`src/rtl/dma_mp3_pkg.sv`:
```
// dma_mp3_pkg: shared constants and types for the MP3 streaming DMA.
// Contents: register indices, control/status bit positions, FIFO sizing,
// holdoff length, page boundary pattern and the fetch FSM encoding.
package dma_mp3_pkg;

  localparam int ADDR_W     = 22;
  localparam int FIFO_DEPTH = 4;
  localparam int FIFO_CNT_W = 3;
  localparam int FIFO_PTR_W = 2;

  // Count value at which no further fetch may be issued.
  localparam logic [FIFO_CNT_W-1:0] FIFO_FULL_CNT = 3'd4;

  // Register file indices (regsel).
  localparam logic [1:0] REG_ADDR_LO  = 2'd0;
  localparam logic [1:0] REG_ADDR_MID = 2'd1;
  localparam logic [1:0] REG_ADDR_HI  = 2'd2;
  localparam logic [1:0] REG_CTRL     = 2'd3;

  // Control write bit positions.
  localparam int CTRL_EN_BIT = 0;

  // Status read bit positions.
  localparam int STAT_EN_BIT    = 0;
  localparam int STAT_EMPTY_BIT = 1;
  localparam int STAT_DREQ_BIT  = 2;
  localparam int STAT_PAGE_BIT  = 3;

  // Cycles during which a new start is blocked after each start.
  localparam logic [1:0] HOLDOFF_CYCLES = 2'd2;

  // Low address bits of the last byte of a 16 KiB page.
  localparam logic [13:0] PAGE_LAST = 14'h3FFF;

  typedef enum logic [1:0] {
    ST_IDLE     = 2'd0,
    ST_REQ      = 2'd1,
    ST_WAIT_END = 2'd2
  } fetch_state_e;

endpackage

```
`src/rtl/dma_mp3_fifo.sv`:
```
// dma_mp3_fifo: 4-entry byte FIFO between the DMA fetch side and the SPI feed.
// Ports: clk/rst, push+wdat, pop, flush (clears all entries), rdat (head),
// count (0..4) and empty. Caller never pushes when full nor pops when empty.
module dma_mp3_fifo
  import dma_mp3_pkg::*;
(
  input  logic                  clk,
  input  logic                  rst,
  input  logic                  push,
  input  logic                  pop,
  input  logic                  flush,
  input  logic [7:0]            wdat,
  output logic [7:0]            rdat,
  output logic [FIFO_CNT_W-1:0] count,
  output logic                  empty
);

  logic [7:0]            mem_q [FIFO_DEPTH];
  logic [FIFO_PTR_W-1:0] wr_ptr_q, rd_ptr_q;
  logic [FIFO_CNT_W-1:0] count_q;

  // Storage needs no reset: entries are only read when count says valid.
  always_ff @(posedge clk) begin
    if (push && !flush) mem_q[wr_ptr_q] <= wdat;
  end

  always_ff @(posedge clk or posedge rst) begin
    if (rst) begin
      wr_ptr_q <= '0;
      rd_ptr_q <= '0;
      count_q  <= '0;
    end else if (flush) begin
      wr_ptr_q <= '0;
      rd_ptr_q <= '0;
      count_q  <= '0;
    end else begin
      if (push) wr_ptr_q <= wr_ptr_q + 1'b1;
      if (pop)  rd_ptr_q <= rd_ptr_q + 1'b1;
      case ({push, pop})
        2'b10:   count_q <= count_q + 1'b1;
        2'b01:   count_q <= count_q - 1'b1;
        default: count_q <= count_q;
      endcase
    end
  end

  assign rdat  = mem_q[rd_ptr_q];
  assign count = count_q;
  assign empty = (count_q == '0);

endmodule

```
`src/rtl/dma_mp3.sv`:
```
// dma_mp3: fetches bytes from memory over the DMA bus and feeds the MP3 data
// SPI shifter, paced by the decoder's DREQ. Ports: register file (module_select,
// write_strobe, regsel, din, dout), DMA read master (dma_req/ack/end/rnw/addr/rd),
// SPI feed (md_din, md_start, md_rdy) and md_dreq. Optional DMA_MP3_PAGESTOP_EN
// stops streaming after the byte that completes a 16 KiB page.
module dma_mp3
  import dma_mp3_pkg::*;
(
  input  logic              clk,
  input  logic              rst,
  input  logic              module_select,
  input  logic              write_strobe,
  input  logic [1:0]        regsel,
  input  logic [7:0]        din,
  output logic [7:0]        dout,
  output logic              dma_req,
  input  logic              dma_ack,
  input  logic              dma_end,
  output logic              dma_rnw,
  output logic [ADDR_W-1:0] dma_addr,
  input  logic [7:0]        dma_rd,
  output logic [7:0]        md_din,
  output logic              md_start,
  input  logic              md_rdy,
  input  logic              md_dreq
);

  fetch_state_e          state_q, state_d;
  logic [ADDR_W-1:0]     addr_q, addr_d;
  logic                  enable_q, enable_d;
  logic                  discard_q, discard_d;
  logic [2:0]            pend_vld_q, pend_vld_d;
  logic [7:0]            pend_lo_q, pend_lo_d, pend_mid_q, pend_mid_d;
  logic [5:0]            pend_hi_q, pend_hi_d;
  logic [1:0]            holdoff_q, holdoff_d;
  logic                  md_start_q;
  logic [7:0]            md_din_q;
  logic                  dreq_meta_q, dreq_sync_q;

  logic                  wr_en, wr_lo, wr_mid, wr_hi, wr_ctrl, en_clr_wr;
  logic                  push, fire, discard_now, stop_now, page_done;
  logic [7:0]            fifo_rdat, status;
  logic [FIFO_CNT_W-1:0] fifo_count;
  logic                  fifo_empty;

  assign wr_en     = module_select & write_strobe;
  assign wr_lo     = wr_en & (regsel == REG_ADDR_LO);
  assign wr_mid    = wr_en & (regsel == REG_ADDR_MID);
  assign wr_hi     = wr_en & (regsel == REG_ADDR_HI);
  assign wr_ctrl   = wr_en & (regsel == REG_CTRL);
  assign en_clr_wr = wr_ctrl & ~din[CTRL_EN_BIT];

  // A byte already requested when enable was cleared is thrown away on arrival.
  assign discard_now = discard_q | en_clr_wr;
  assign push        = (state_q == ST_WAIT_END) & dma_end & ~discard_now;

  // Start is issued from registers, so md_start/md_din appear one cycle after fire.
  assign fire = ~fifo_empty & dreq_sync_q & md_rdy & (holdoff_q == 2'd0) & ~en_clr_wr;

`ifdef DMA_MP3_PAGESTOP_EN
  logic stop_pend_q, page_done_q;

  // The wrapping ack arms the stop; it fires when that byte is delivered and kept.
  assign stop_now = (state_q == ST_WAIT_END) & dma_end & stop_pend_q & ~discard_now;

  always_ff @(posedge clk or posedge rst) begin
    if (rst) begin
      stop_pend_q <= 1'b0;
      page_done_q <= 1'b0;
    end else begin
      if (state_q == ST_REQ && dma_ack && addr_q[13:0] == PAGE_LAST)
        stop_pend_q <= 1'b1;
      else if (state_q == ST_WAIT_END && dma_end)
        stop_pend_q <= 1'b0;
      if (wr_ctrl)       page_done_q <= 1'b0;
      else if (stop_now) page_done_q <= 1'b1;
    end
  end
  assign page_done = page_done_q;
`else
  assign stop_now  = 1'b0;
  assign page_done = 1'b0;
`endif

  always_comb begin
    enable_d = enable_q;
    if (stop_now) enable_d = 1'b0;
    if (wr_ctrl)  enable_d = din[CTRL_EN_BIT];
  end

  // Fetch FSM and address update.
  always_comb begin
    state_d    = state_q;
    addr_d     = addr_q;
    pend_vld_d = pend_vld_q;
    pend_lo_d  = pend_lo_q;
    pend_mid_d = pend_mid_q;
    pend_hi_d  = pend_hi_q;
    discard_d  = discard_q;

    case (state_q)
      ST_IDLE: begin
        if (enable_d && fifo_count < FIFO_FULL_CNT) state_d = ST_REQ;
      end
      ST_REQ: begin
        // An ack wins over a simultaneous disable so the read is tracked to its end.
        if (dma_ack) begin
          state_d = ST_WAIT_END;
          addr_d  = addr_q + 1'b1;
        end else if (!enable_d) begin
          state_d = ST_IDLE;
        end
      end
      ST_WAIT_END: begin
        if (dma_end) state_d = ST_IDLE;
      end
      default: state_d = ST_IDLE;
    endcase

    if (state_d == ST_WAIT_END) begin
      if (en_clr_wr) discard_d = 1'b1;
    end else begin
      discard_d = 1'b0;
    end

    // Address writes landing while dma_req is up are parked so the address
    // seen by the arbiter stays stable; they apply once the request is gone.
    if (state_q != ST_REQ) begin
      if (pend_vld_q[0]) addr_d[7:0]   = pend_lo_q;
      if (pend_vld_q[1]) addr_d[15:8]  = pend_mid_q;
      if (pend_vld_q[2]) addr_d[21:16] = pend_hi_q;
      pend_vld_d = 3'b000;
    end
    if (wr_lo) begin
      if (state_q == ST_REQ) begin pend_vld_d[0] = 1'b1; pend_lo_d = din; end
      else addr_d[7:0] = din;
    end
    if (wr_mid) begin
      if (state_q == ST_REQ) begin pend_vld_d[1] = 1'b1; pend_mid_d = din; end
      else addr_d[15:8] = din;
    end
    if (wr_hi) begin
      if (state_q == ST_REQ) begin pend_vld_d[2] = 1'b1; pend_hi_d = din[5:0]; end
      else addr_d[21:16] = din[5:0];
    end
  end

  always_comb begin
    holdoff_d = holdoff_q;
    if (fire)                   holdoff_d = HOLDOFF_CYCLES;
    else if (holdoff_q != 2'd0) holdoff_d = holdoff_q - 2'd1;
  end

  always_ff @(posedge clk or posedge rst) begin
    if (rst) begin
      state_q     <= ST_IDLE;
      addr_q      <= '0;
      enable_q    <= 1'b0;
      discard_q   <= 1'b0;
      pend_vld_q  <= 3'b000;
      pend_lo_q   <= 8'h00;
      pend_mid_q  <= 8'h00;
      pend_hi_q   <= 6'h00;
      holdoff_q   <= 2'd0;
      md_start_q  <= 1'b0;
      md_din_q    <= 8'h00;
      dreq_meta_q <= 1'b0;
      dreq_sync_q <= 1'b0;
    end else begin
      state_q     <= state_d;
      addr_q      <= addr_d;
      enable_q    <= enable_d;
      discard_q   <= discard_d;
      pend_vld_q  <= pend_vld_d;
      pend_lo_q   <= pend_lo_d;
      pend_mid_q  <= pend_mid_d;
      pend_hi_q   <= pend_hi_d;
      holdoff_q   <= holdoff_d;
      md_start_q  <= fire;
      if (fire) md_din_q <= fifo_rdat;
      dreq_meta_q <= md_dreq;
      dreq_sync_q <= dreq_meta_q;
    end
  end

  dma_mp3_fifo u_fifo (
    .clk   (clk),
    .rst   (rst),
    .push  (push),
    .pop   (fire),
    .flush (en_clr_wr),
    .wdat  (dma_rd),
    .rdat  (fifo_rdat),
    .count (fifo_count),
    .empty (fifo_empty)
  );

  always_comb begin
    status                 = 8'h00;
    status[STAT_EN_BIT]    = enable_q;
    status[STAT_EMPTY_BIT] = fifo_empty;
    status[STAT_DREQ_BIT]  = dreq_sync_q;
    status[STAT_PAGE_BIT]  = page_done;
  end

  always_comb begin
    case (regsel)
      REG_ADDR_LO:  dout = addr_q[7:0];
      REG_ADDR_MID: dout = addr_q[15:8];
      REG_ADDR_HI:  dout = {2'b00, addr_q[21:16]};
      default:      dout = status;
    endcase
  end

  assign dma_req  = (state_q == ST_REQ);
  assign dma_rnw  = 1'b1;
  assign dma_addr = addr_q;
  assign md_start = md_start_q;
  assign md_din   = md_din_q;

endmodule

```
`config.mk`:
```
export PLATFORM = ihp-sg13g2
export DESIGN_NAME = dma_mp3
export DESIGN_NICKNAME = d
export VERILOG_FILES = /design/src/rtl/dma_mp3_pkg.sv /design/src/rtl/dma_mp3_fifo.sv /design/src/rtl/dma_mp3.sv
export SDC_FILE = /design/constraint.sdc
export NUM_CORES = 1
export LEC_CHECK = 0
export BUFFER_PORTS_ARGS = -buffer_cell sg13g2_buf_4
export CAP_MARGIN = 20
export CORE_ASPECT_RATIO = 1.5
export CORE_MARGIN = 20
export CORE_UTILIZATION = 44
export CTS_BUF_LIST = sg13g2_buf_16
export CTS_CLUSTER_SIZE = 6
export DETAILED_ROUTE_END_ITERATION = 12
export RECOVER_POWER = 50
export SLEW_MARGIN = 20
export SYNTH_ARGS = -nofsm -noshare
export SYNTH_HDL_FRONTEND = slang
export SYNTH_SLANG_ARGS = --single-unit
```
`constraint.sdc`:
```
create_clock -name clk -period 4.5 [get_ports clk]
set_input_delay 0 -clock clk [delete_from_list [all_inputs] [get_ports clk]]
set_output_delay 0 -clock clk [all_outputs]
set_load 0.1 [all_outputs]
```
Word level (Yosys, flattened, before mapping) --
Memories as Yosys holds them, arrays and structs flattened. A register that Yosys moved wholly into a read port is not among the register bits. Cells that the tools add are included.
Storage, ports and cells: register bits 63, RAM bits 32, input bits 26, output and inout bits 41, memories kept 1
Cells by class: $add $sub $neg 6, order comparisons 1, eq/ne operators 10, multiplexer cells 38, bitwise operators 17, reduce and logical (&&, ||, !) cells 15
Memory list:
- u_fifo.mem_q | words 4, bits a word 8, rd ports 1, clocked after memory_dff 1, write ports 1, line dma_mp3_fifo.sv:18 | logic [7:0] mem_q [FIFO_DEPTH];
Operators by type and width (number):
- $mux W22 | 3
- $mux W8 | 6
- $pmux W8 S3 | 1
- $add A22 B1 Y22 const B | 1
- $mux W2 | 10
- $mux W6 | 3
- $and A1 B1 Y1 | 12
- $mux W1 | 11
- $eq A2 B2 Y1 const B | 5
- $reduce_bool A2 Y1 | 4
- $eq A2 B1 Y1 const B | 3
- $logic_not A2 Y1 | 3
- $mux W3 | 2
- $pmux W2 S3 | 1
- $pmux W3 S2 | 1
- $reduce_and A2 Y1 | 3
- $add A2 B1 Y2 const B | 2
- $not A1 Y1 | 4
- $add A3 B1 Y3 const B | 1
- $logic_not A3 Y1 | 1
- $lt A3 B3 Y1 const B | 1
- $reduce_bool A3 Y1 | 1
- $sub A3 B1 Y3 const B | 1
- $logic_and A1 B1 Y1 | 2
- other kinds (5) | 5

Depth between registers and ports, before layout --
Gate-level depths: netlist (run 1).
depth after elaboration 9, gate-level depth with buffers 7

Hierarchy --
Synthesis (run 1) repeated with hierarchy kept, for this count alone.
Second synthesis, totals: cells, all modules 481, area, all modules 10115.2 µm²
Modules (own cells, without submodules):
- dma_mp3 | times used 1, cells an instance 362, area an instance 6843.9 µm²
- dma_mp3_fifo | times used 1, cells an instance 119, area an instance 3271.3 µm²

Worst setup path before layout (run 1) --
OpenSTA, ideal clock, no wires.
path type reg-to-reg, start register addr_q[5] (netlist: dma_addr[5]), end register addr_q[20] (netlist: dma_addr[20]), arrival 1495 ps, path slack 2876 ps, stages on the path, launching flop included 7, path buffers 1, period minus slack after synthesis 1624 ps, path through dfrbpq_1 -> buf_8 -> nand4_1 -> nor4_2 -> nand4_1 -> xor2_1 -> o21ai_1
Between the ends: word-level cells in the longest chain between the ends 7
Ends and longest elaborated chain:
- start: declaration | line dma_mp3.sv:29 | logic [ADDR_W-1:0] addr_q, addr_d;
- start signal: assignment | line dma_mp3.sv:171 | addr_q <= addr_d;
- $add A22 B1 Y22 * | line dma_mp3.sv:109 | addr_d = addr_q + 1'b1;
- $mux W22 * | line dma_mp3.sv:107 | if (dma_ack) begin
- $mux W22 * | line dma_mp3.sv:101 | case (state_q)
- $mux W6 | line dma_mp3.sv:131 | if (pend_vld_q[2]) addr_d[21:16] = pend_hi_q;
- $mux W22 * | line dma_mp3.sv:128 | if (state_q != ST_REQ) begin
- $mux W6 | line dma_mp3.sv:143 | if (state_q == ST_REQ) begin pend_vld_d[2] = 1'b1; pend_hi_d = din[5:0]; end
- $mux W6 * | line dma_mp3.sv:142 | if (wr_hi) begin
- net addr_d[20] | line dma_mp3.sv:29
Mark *: on every way through the listed nets, which the timed path passes. The rest lies on a longest branch. A chain may end at the register's enable or synchronous reset.

Worst setup path after layout (run 1) --
start register state_q[1], end memory u_fifo.mem_q[0][2]
Between the ends: word-level cells in the longest chain between the ends 6
Ends and longest elaborated chain:
- start: declaration | line dma_mp3.sv:28 | fetch_state_e state_q, state_d;
- start signal: assignment | line dma_mp3.sv:170 | state_q <= state_d;
- $eq A2 B2 Y1 | line dma_mp3.sv:55 | assign push = (state_q == ST_WAIT_END) & dma_end & ~discard_now;
- $and A1 B1 Y1 (2 in series) | line dma_mp3.sv:55
- $logic_and A1 B1 Y1 | line dma_mp3_fifo.sv:24 | if (push && !flush) mem_q[wr_ptr_q] <= wdat;
- $mux W1 | line dma_mp3_fifo.sv:24
- $mux W1 (not written as such) | line dma_mp3_fifo.sv:24
- end: declaration | line dma_mp3_fifo.sv:18
Every way passes these cells.

==> metrics.yaml, run 1 <==
die_outline_area_mm2: 0.0353
ir_worst_vdd_uv: 3680
mappedNetlistArea_mm2: 0.00954
critical_path_endpoint_category: "flip-flop"
avgRoutedWirePerCell_um: 29.4
dr_wl_metal4_um: 312
drt_wl_total_um: 17800
crit_path_end: "u_fifo.mem_q[0][2]$_DFFE_PP_"
buffer_depth_of_the_longest_clock_path: 2
synth.yosys.seq_area_share_pct: 52.9
critical-path-top-delay-family: "simple AND/OR/NAND/NOR gates"
tritoncts: "built"
ff2ff_setup_slack_ps: 2660
power_per_cell_area_mw_per_mm2: 350
route.detailed.vias_per_inst: 6.24
globalRouteTotalUtil_pct: 7.03
tritoncts.num_buffers: 17
crit_path_start_kind: "flip-flop"
fin_area_mm2: 0.0115
detailedPlace.worstSlack_ps: 2680
ant_nets: 0
nWellTaps: 0
report.final.hold_viol_count: 0
design.portCount: 67
timing.critical_path.slowest_stage_cell: "sg13g2_nor4_1"
timing.critical_path.depth: 4
grt_max_degree: 17
fin_crit_sh_pct: 40.8
layout_commonest_cell: "sg13g2_dfrbpq_1"
critical_path.startpoint: "state_q[1]$_DFF_PP0_"
die_height_um: 220
cts.reportedPaths.clkPinSlew_ps: 30
count_of_final_max_slew_check_failures: 0
power.static_leakage_nw: 693
synthToLayoutAreaGrowth_pct: 20.3
post_cts_resized: 0
timing.rr.start: "state_q[1]$_DFF_PP0_"
cp_num_buf_inv: 0
worst_skew_pair.late_latency_ps: 220
final_critical_path_setup_slack_ps: 2660
yosys_warnings: 1
grt_pass1_wl_um: 27700
syn_avg_cell_area_um2: 20.3
initial_core_util_pct: 44.7
postPlaceCellArea_mm2: 0.0106
metal3_wirelength_um: 7470
grt_overflow_total: 0
first_global_vias: 4022
core_area_mm2: 0.0213
synth_cells: 471
tightest_slew_ps: 1140
die_width_um: 160
maxcap_viol_count: 0
gp_routability_congestion: 0.526
drc: 0
drt_pre_antenna_iters: 4
dr.first_iter.drc_count: 124
clock_tree.root_cell: "sg13g2_buf_16"
cts_max_level: 4
crit_required_ps: 4590
setup_total_negative_slack_ps: 0
synth_cell_types: 29
worstPathMaxFanout: 8
finalSetupViolCount: 0
metal2_length_um: 10000
max_fanout_violation_count: 1
leading_cell_types_in_the_layout_fill_and_taps_excluded: "sg13g2_dfrbpq_1 (103), sg13g2_mux2_1 (83), sg13g2_buf_1 (64), sg13g2_nand2_1 (38), sg13g2_a21oi_1 (34)"
cp_data_arrival_time_ps: 1930
timing.clock.skew_ps: 9.71
io_port_bufs: 65
rows: 47
crit_path_cell_trace: "nor2b_1 -> nand2_1 -> nor4_1 -> mux2_1"
post_layout_nets: 624
highest_layer: "Metal5"
antenna_cells_inserted: 0
drive_above_1_share_pct: 8.60
layout.filler_cells: 1151
vias: 3775
r2r_cells: 4
timing_worst_setup_path_type: "flip-flop to flip-flop"
post-route-min-period_ps: 1840
antenna_found_initial: 0
endpoint_of_the_worst_register_to_register_path: "u_fifo.mem_q[0][2]$_DFFE_PP_"
hold_path.class: "primary input to flip-flop"
violations_in_the_final_reports: "max-fanout violations"
ys_seq_elements: 103
timing.slew.headroom_pct: 54.4
unrepaired_setup_endpoints_after_global_routing: "no"
cts_num_sinks: 103
outcome: "finished with violations"
detailed_place_hpwl_um: 13600
fmax_mhz: 544
worst_path_largest_cell_delay_ps: 880
==> through the flow <==
stage | hold slack, ps | total power, mW | utilization (%) | cells
6_report | 36.4 | 4.02 | 53.8 | 605
5_1_grt | 50.9 | 4.17 | 53.8 | 605
4_1_cts | 0.286 | 4.11 | 54.6 | 602
3_5_place_dp | 96.3 | 3.27 | 49.8 | 563
3_3_place_gp | 97.6 | 3.25 | 49.8 | 563
2_1_floorplan | 32.2 | 2.93 | - | 503
==> state kept, by name, indices dropped and copies added, names as in the netlist, 2 cells and up <==
signal and count:
holdoff_q 2, pend_mid_q 8, u_fifo.rd_ptr_q 2, u_fifo.mem_q 32, pend_hi_q 6, u_fifo.wr_ptr_q 2
u_fifo.count 3, dma_addr 22, state_q 2, pend_vld_q 3, md_din 8, pend_lo_q 8
==> what timing repair did <==
action                                  CTS  global route
hold buffers                             13             3
endpoints found under the setup margin    0             0
setup buffers                             0             0
endpoints found under the hold margin    40             4
==> cell type report <==
type	instances	area (µm²)	area share, %
Timing Repair Buffer	115	1230	10.7
Tie cell	33	240	2.09
Sequential cell	103	5050	44.0
Clock buffer	17	771	6.72
Inverter	10	54.4	0.474
Clock inverter	9	49.0	0.427
Multi-Input combinational cell	318	4090	35.6
==> worst min path at each step <==
stage,from,endpoint,slack (ps),cells past startpoint
2_1_floorplan,md_dreq,dreq_meta_q$_DFF_PP0_,30,0
3_3_place_gp,md_dreq,dreq_meta_q$_DFF_PP0_,100,1
3_5_place_dp,md_dreq,dreq_meta_q$_DFF_PP0_,100,1
4_1_cts,din[4],pend_lo_q[4]$_DFFE_PP0P_,0.3,2
5_1_grt,dma_end,state_q[1]$_DFF_PP0_,50,3
6_report,dma_end,state_q[1]$_DFF_PP0_,40,3
==> worst reg2reg max path, delay by kind of cell (launching register included) <==
family / cells / stage delay [ps]
simple gates: 3 / 1180
mux: 1 / 330
flops: 1 / 220
==> cells in the mapped netlist, drive strengths merged <==
master	number	area, µm²
a21o	2	25.4
a21oi	34	308
and2	7	63.5
and3	4	50.8
and4	2	29.0
buf	39	347
dfrbpq	103	5050
inv	10	54.4
mux2	83	1510
mux4	11	419
nand2	38	276
nand2b	3	27.2
nand3	6	54.4
nand3b	1	12.7
nand4	12	131
nor2	27	196
nor2b	20	181
nor3	5	52.6
nor4	4	54.4
o21ai	28	254
or2	1	9.07
or4	2	29.0
tiehi	1	7.26
xnor2	18	261
xor2	10	145
==> per-layer routing <==
metal / up-vias / GRT usage, %
Metal4: 9 / 0
Metal3: 63 / 10.1
Metal1: 1964 / -
Metal5: - / 0
Metal2: 1739 / 19.2
==> cells by family (layout without fill, tap and decap cells) <==
group                     count (synthesis)  count (layout)  share of synthesized area [%]
AOI/OAI and AO/OA                        64              64                           6.16
xor gates and xnor gates                 28              28                           4.26
buffers and inverters                    49             151                           4.20
DFF                                     103             103                           52.9
muxes                                    94              94                           20.2
other                                     1              33                         0.0761
and+or+nand+nor                         132             132                           12.2
==> power by group <==
group	total (mW)	switching [mW]	internal [mW]
Clock	0.823	0.272	0.551
Sequential	1.93	0.201	1.73
Combinational	1.26	0.789	0.472
No activity file was read; power rests on OpenSTA's default activity.
==> inputs of run 2 (changes only) <==
Settings changed: ABC_AREA set to 1.
Clock period 4.5 ns to 1.8 ns, I/O delays scaled along.
==> metrics.yaml, run 2 <==
post_layout_nets: 810  # was 624
drt_wl_total_um: 19500  # was 17800 µm
post-route-min-period_ps: 1780  # was 1840 ps
worst_hold_slack_ps: 18.4  # was 36.4 ps
clock_tree.root_cell: "sg13g2_buf_16"  # unchanged
cts_num_sinks: 103  # unchanged
tightest_slew_ps: 460  # was 1140 ps
io_port_bufs: 65  # unchanged
drt_pre_antenna_iters: 5  # was 4
finalSetupViolCount: 0  # unchanged
syn_avg_cell_area_um2: 14.8  # was 20.3 µm²
grt_max_degree: 17  # unchanged
crit_path_start_kind: "flip-flop"  # unchanged
mappedNetlistArea_mm2: 0.00930  # was 0.00954 mm²
gp_routability_congestion: 0.552  # was 0.526
fin_crit_sh_pct: 99.0  # was 40.8%
cp_data_arrival_time_ps: 1880  # was 1930 ps
critical_path_endpoint_category: "flip-flop"  # unchanged
timing.slew.headroom_pct: 81.6  # was 54.4%
vias: 4824  # was 3775
core_area_mm2: 0.0206  # was 0.0213 mm²
synth_compound_gate_area_share_pct: 15.4  # was 6.16%
antenna_cells_inserted: 0  # unchanged
first_global_vias: 4579  # was 4022
tritoncts.num_buffers: 17  # unchanged
synthToLayoutAreaGrowth_pct: 22.7  # was 20.3%
power.static_leakage_nw: 634  # was 693 nW
rows: 46  # was 47
avgRoutedWirePerCell_um: 24.7  # was 29.4 µm
buffer_depth_of_the_longest_clock_path: 2  # unchanged
hold_path.class: "primary input to flip-flop"  # unchanged
worstPathMaxFanout: 4  # was 8
initial_core_util_pct: 45.1  # was 44.7%
route.detailed.vias_per_inst: 6.10  # was 6.24
design_power_total_mw: 10.1  # was 4.02 mW
count_of_final_max_slew_check_failures: 0  # unchanged
drive_above_1_share_pct: 8.47  # was 8.60%
largest_register: "u_fifo.mem_q"  # unchanged
design.portCount: 67  # unchanged
nWellTaps: 0  # unchanged
grt_pass1_wl_um: 30500  # was 27700 µm
synth.area.top_cells: "sg13g2_dfrbpq_1 (54%), sg13g2_nand2_1 (11%), sg13g2_o21ai_1 (11%)"  # was sg13g2_dfrbpq_1 (53%), sg13g2_mux2_1 (16%), sg13g2_mux4_1 (4.4%)
timing_worst_setup_path_type: "flip-flop to flip-flop"  # unchanged
report.final.hold_viol_count: 0  # unchanged
antenna_found_initial: 0  # unchanged
largest_register_ff_count: 32  # unchanged
detailed_place_hpwl_um: 15400  # was 13600 µm
crit_required_ps: 1900  # was 4590 ps
die_height_um: 218  # was 220 µm
die_width_um: 159  # was 160 µm
yosys_warnings: 1  # unchanged
yosys.area_share.simple_pct: 21.4  # was 12.2%
timing.clock.skew_ps: 5.85  # was 9.71 ps
cts.reportedPaths.clkPinSlew_ps: 30  # about the same
final_util_pct: 55.4  # was 53.8%
setup_total_negative_slack_ps: 0  # unchanged
unrepaired_setup_endpoints_after_global_routing: "yes"  # was no
ir_worst_vdd_uv: 10300  # was 3680 µV
dr.first_iter.drc_count: 262  # was 124
ys.flop_type: "sg13g2_dfrbpq_1"  # unchanged
outcome: "finished with violations"  # unchanged
maxcap_viol_count: 0  # unchanged
largest_family_of_logic_cells_by_synthesized_area: "simple AND/OR/NAND/NOR gates"  # was multiplexers
worst_skew_pair.late_latency_ps: 220  # about the same
synth.area.mux_share_pct: 1.56  # was 20.2%
cts_max_level: 4  # unchanged
drc: 0  # unchanged
synth.largest_area_cell: "sg13g2_dfrbpq_1"  # unchanged
die_outline_area_mm2: 0.0346  # was 0.0353 mm²
layout_commonest_cell: "sg13g2_nand2_1"  # was sg13g2_dfrbpq_1
leading_cell_types_in_the_layout_fill_and_taps_excluded: "sg13g2_nand2_1 (143), sg13g2_o21ai_1 (114), sg13g2_dfrbpq_1 (100), sg13g2_buf_1 (92), sg13g2_inv_1 (88)"  # was sg13g2_dfrbpq_1 (103), sg13g2_mux2_1 (83), sg13g2_buf_1 (64), sg13g2_nand2_1 (38), sg13g2_a21oi_1 (34)
ff2ff_setup_slack_ps: 20  # was 2660 ps
violations_in_the_final_reports: "max-fanout violations"  # unchanged
power_per_cell_area_mw_per_mm2: 886  # was 350 mW/mm²
synth-xor-area-share_pct: 0.156  # was 4.26%
max_fanout_violation_count: 1  # unchanged
netlist_top_cells_count: "sg13g2_nand2_1 (146), sg13g2_o21ai_1 (114), sg13g2_dfrbpq_1 (103)"  # was sg13g2_dfrbpq_1 (103), sg13g2_mux2_1 (83), sg13g2_nand2_1 (38)
synth.yosys.seq_area_share_pct: 54.2  # was 52.9%
synth_cell_types: 23  # was 29
synth_cells: 629  # was 471
grt_overflow_total: 0  # unchanged
top_count_cell_post_synth: "sg13g2_nand2_1"  # was sg13g2_dfrbpq_1
synth_largest_type_area_fraction_pct: 54.2  # was 52.9%
ys_seq_elements: 103  # unchanged
globalRouteTotalUtil_pct: 7.77  # was 7.03%
fmax_mhz: 561  # was 544 MHz
tritoncts: "built"  # unchanged
ant_nets: 0  # unchanged
==> run 2: cell type report <==
class | instances | area (µm²)
Clock inverter | 9 | 49.0
Timing Repair Buffer | 133 | 1260
Clock buffer | 17 | 771
Multi-Input combinational cell | 415 | 3600
Inverter | 81 | 445
Fill cell | 1181 | 9200
Sequential cell | 103 | 5050
Tie cell | 33 | 240
==> run 2: what timing repair did <==
| item | CTS | global route |
|---|---|---|
| setup buffers | 0 | 14 |
| gates resized for setup | 0 | 8 |
| setup endpoints to repair | 0 | 6 |
| hold buffers | 2 | 0 |
| hold endpoints to repair | 3 | 0 |
==> run 2: power by group <==
group | switching, mW | total (mW) | internal [mW]
sequential | 0.403 | 4.81 | 4.41
clock | 0.673 | 2.05 | 1.38
combinational | 2.43 | 3.25 | 0.826
==> run 2: worst max-delay path, cell delays in order (launching register included) <==
cell             delay, ps
sg13g2_dfrbpq_2        190
sg13g2_nand2_2          70
sg13g2_nor3_2          110
sg13g2_nand4_1         150
sg13g2_nor3_2          160
sg13g2_nand4_1         180
sg13g2_nor3_2          160
sg13g2_buf_1           110
sg13g2_nand3_1         100
sg13g2_nand2b_1        130
sg13g2_nand2b_1        120
sg13g2_nand2_1          50
sg13g2_nand3_1          80
sg13g2_nand2_1          50
==> run 2: kinds of logic (layout without fill, tap and decap cells) <==
family                    after synthesis  after routing
xor gates and xnor gates                1              1
DFF                                   103            103
and+or+nand+nor                       253            253
muxes                                   8              8
AOI/OAI and AO/OA                     153            153
buffers and inverters                 110            240
other                                   1             33
==> run 2: worst paths after layout <==
path | endpoint | startpoint | depth (start not counted)
worst min-delay path | pend_lo_q[7]$_DFFE_PP0P_ | din[7] | 3
worst max register to register | dma_addr[17]$_DFF_PP0_ | dma_addr[0]$_DFF_PP0_ | 13
min in group asynchronous | md_din[7]$_DFFE_PP0P_ | rst | 2
max in group asynchronous | u_fifo.count[2]$_DFFE_PP0P_ | rst | 5
worst min register to register | dreq_sync_q$_DFF_PP0_ | dreq_meta_q$_DFF_PP0_ | 0
worst max-delay path | dma_addr[17]$_DFF_PP0_ | dma_addr[0]$_DFF_PP0_ | 13
==> run 2: through the flow <==
step / setup slack [ps] / instances / cell area, µm²
after global routing: -115 / 791 / 11400
after CTS: 20.2 / 777 / 11500
final: 17.8 / 791 / 11400
after floorplan: -279 / 661 / 9530
after detailed placement: 21.0 / 749 / 10600
after global placement: 118 / 749 / 10600
==> run 2: metal layers <==
metal / wire length, µm / up-vias / GRT usage (%)
Metal1: - / 2425 / -
Metal4: 759 / 0 / 0.289
Metal3: 7650 / 135 / 10.5
Metal5: 0 / - / 0
Metal2: 11100 / 2264 / 21.7
==> inputs of run 3 (changes only) <==
Settings changed: REMOVE_ABC_BUFFERS set to 1.
==> metrics.yaml, run 3 (synthesis gave the netlist of run 2 again) <==
outcome: "finished with violations"  # unchanged
violations_in_the_final_reports: "max-fanout violations, negative setup slack"  # was max-fanout violations
die_width_um: 159  # unchanged
die_outline_area_mm2: 0.0346  # unchanged
switching_power_mw: 3.48  # was 3.50 mW
antenna_found_initial: 0  # unchanged
power.static_leakage_nw: 631  # was 634 nW
post_layout_nets: 810  # unchanged
detailedPlace.worstSlack_ps: 45.0  # was 21.0 ps
antenna_cells_inserted: 0  # unchanged
timing.rr.start: "dma_addr[0]$_DFF_PP0_"  # unchanged
min_delay_worst_endpoint: "u_fifo.mem_q[1][3]$_DFFE_PP_"  # was pend_lo_q[7]$_DFFE_PP0P_
number_of_cells_on_the_worst_hold_path: 3  # unchanged
holdCritStartpoint: "dma_rd[3]"  # was din[7]
timing.slew.headroom_pct: 83.0  # was 81.6%
tightest_slew_ps: 427  # was 460 ps
layout.filler_cells: 1168  # was 1181
largest_register: "u_fifo.mem_q"  # unchanged
io_port_bufs: 65  # unchanged
cts_num_sinks: 103  # unchanged
finalSetupViolCount: 1  # was 0
report.final.hold_viol_count: 0  # unchanged
initial_core_util_pct: 45.1  # unchanged
fmax_mhz: 550  # was 561 MHz
ant_nets: 0  # unchanged
core_area_mm2: 0.0206  # unchanged
leading_cell_types_in_the_layout_fill_and_taps_excluded: "sg13g2_nand2_1 (144), sg13g2_o21ai_1 (114), sg13g2_dfrbpq_1 (101), sg13g2_inv_1 (88), sg13g2_buf_1 (75)"  # was sg13g2_nand2_1 (143), sg13g2_o21ai_1 (114), sg13g2_dfrbpq_1 (100), sg13g2_buf_1 (92), sg13g2_inv_1 (88)
postPlaceCellArea_mm2: 0.0107  # was 0.0106 mm²
synthToLayoutAreaGrowth_pct: 24.0  # was 22.7%
drt_wl_total_um: 19400  # was 19500 µm
cts_max_level: 4  # unchanged
largest_register_ff_count: 32  # unchanged
die_height_um: 218  # unchanged
drc: 0  # unchanged
maxcap_viol_count: 0  # unchanged
r2r_cells: 12  # was 13
rows: 46  # unchanged
power_per_cell_area_mw_per_mm2: 884  # was 886 mW/mm²
cts.reportedPaths.clkPinSlew_ps: 30  # about the same
tritoncts: "built"  # unchanged
route.detailed.vias_per_inst: 5.96  # was 6.10
cp_data_arrival_time_ps: 1910  # was 1880 ps
fin_crit_sh_pct: 101  # was 99.0%
gp_routability_congestion: 0.531  # was 0.552
timing.clock.skew_ps: 4.81  # was 5.85 ps
switching_share_pct: 34.2  # was 34.6%
fin_area_mm2: 0.0115  # was 0.0114 mm²
drive_above_1_share_pct: 10.2  # was 8.47%
clock_tree.root_cell: "sg13g2_buf_16"  # unchanged
grt_max_degree: 17  # unchanged
crit_path_start_kind: "flip-flop"  # unchanged
post-route-min-period_ps: 1820  # was 1780 ps
critical_path_endpoint_category: "flip-flop"  # unchanged
layout_commonest_cell: "sg13g2_nand2_1"  # unchanged
detailed_place_hpwl_um: 15600  # was 15400 µm
final_critical_path_setup_slack_ps: -16.7  # was 17.8 ps
timing_worst_setup_path_type: "flip-flop to flip-flop"  # unchanged
tritoncts.num_buffers: 17  # unchanged
crit_required_ps: 1900  # about the same
grt_pass1_wl_um: 30700  # was 30500 µm
count_of_final_max_slew_check_failures: 0  # unchanged
nWellTaps: 0  # unchanged
globalRouteTotalUtil_pct: 7.74  # was 7.77%
dr.first_iter.drc_count: 326  # was 262
unrepaired_setup_endpoints_after_global_routing: "yes"  # unchanged
endpoint_of_the_worst_register_to_register_path: "dma_addr[21]$_DFF_PP0_"  # was dma_addr[17]$_DFF_PP0_
ir_worst_vdd_uv: 16300  # was 10300 µV
max_fanout_violation_count: 1  # unchanged
drt_pre_antenna_iters: 4  # was 5
grt_overflow_total: 0  # unchanged
worstPathMaxFanout: 4  # unchanged
power_frac_comb_pct: 32.7  # was 32.2%
worst_skew_pair.late_latency_ps: 210  # was 220 ps
power_report.internal_total_mw: 6.71  # was 6.61 mW
ff2ff_setup_slack_ps: -20  # was 20 ps
share_clk_of_total_power_pct: 20.0  # was 20.3%
seq_power_share_pct: 47.4  # was 47.6%
hold_path.class: "primary input to flip-flop"  # unchanged
vias: 4715  # was 4824
design.portCount: 67  # unchanged
buffer_depth_of_the_longest_clock_path: 2  # unchanged
avgRoutedWirePerCell_um: 24.5  # was 24.7 µm
first_global_vias: 4707  # was 4579
-- run 3: area by class of cell --
cell class              instances  area, µm²  area share (%)
clock inverters                 9       49.0           0.425
multi-input cells             415       3600            31.2
clock buffers                  17        771            6.69
tie cells                      33        240            2.08
flip-flops and latches        103       5050            43.8
inverters                      81        445            3.85
repair buffers                133       1380            11.9
-- run 3: stage by stage --
step | cells | total power [mW] | setup TNS [ps] | hold WS [ps] | util, %
floorplan | 632 | 7.19 | -27730 | 32.2 | -
global placement | 752 | 8.18 | 0 | 92.3 | 51.7
detailed placement | 752 | 8.25 | 0 | 93.3 | 51.7
CTS | 782 | 10.3 | 0 | 11.7 | 56.0
global route | 791 | 10.7 | -559 | 21.0 | 55.9
finish | 791 | 10.2 | -16.7 | 25.6 | 55.9
-- run 3: timing repair --
action,in CTS,in global routing
gates resized for setup,0,6
endpoints found under the hold margin,6,0
endpoints found under the setup margin,0,6
hold buffers,4,0
setup buffers,0,9
-- run 3: worst max-delay path by stage --
stage,start,endpoint,slack [ps],cells after the start
finish,dma_addr[0]$_DFF_PP0_,dma_addr[21]$_DFF_PP0_,-20,12
global route,dma_addr[0]$_DFF_PP0_,dma_addr[21]$_DFF_PP0_,-140,12
CTS,dma_addr[0]$_DFF_PP0_,dma_addr[20]$_DFF_PP0_,40,12
detailed placement,dma_addr[0]$_DFF_PP0_,dma_addr[20]$_DFF_PP0_,40,12
global placement,dma_addr[0]$_DFF_PP0_,dma_addr[19]$_DFF_PP0_,110,13
floorplan,state_q[0]$_DFF_PP0_,pend_lo_q[0]$_DFFE_PP0P_,-750,4
-- run 3: critical path, cell delays in order, from the launching register on --
cell	delay [ps]
sg13g2_dfrbpq_2	190
sg13g2_nand2_2	80
sg13g2_nor3_2	150
sg13g2_nand4_1	190
sg13g2_nor3_2	130
sg13g2_nand4_1	160
sg13g2_nor3_2	160
sg13g2_nand4_1	210
sg13g2_nor3_2	180
sg13g2_nand2_2	90
sg13g2_nand2_2	40
sg13g2_nand3_1	70
sg13g2_nand2_1	40
-- run 3: power by group through the flow --
stage / registers, mW / logic [mW] / clock network (mW)
after floorplan: 5.74 / 1.45 / 0
after global placement: 4.83 / 3.35 / 0
after detailed placement: 4.86 / 3.39 / 0
after CTS: 4.84 / 3.41 / 2.07
after global routing: 4.92 / 3.60 / 2.16
final: 4.83 / 3.33 / 2.04
-- run 3: layer usage --
metal	up-vias	global-route usage [%]	wire, µm
Metal1	2430	-	-
Metal2	2144	21.3	10600
Metal3	141	10.8	7730
Metal4	0	0.131	1040
Metal5	-	0	0
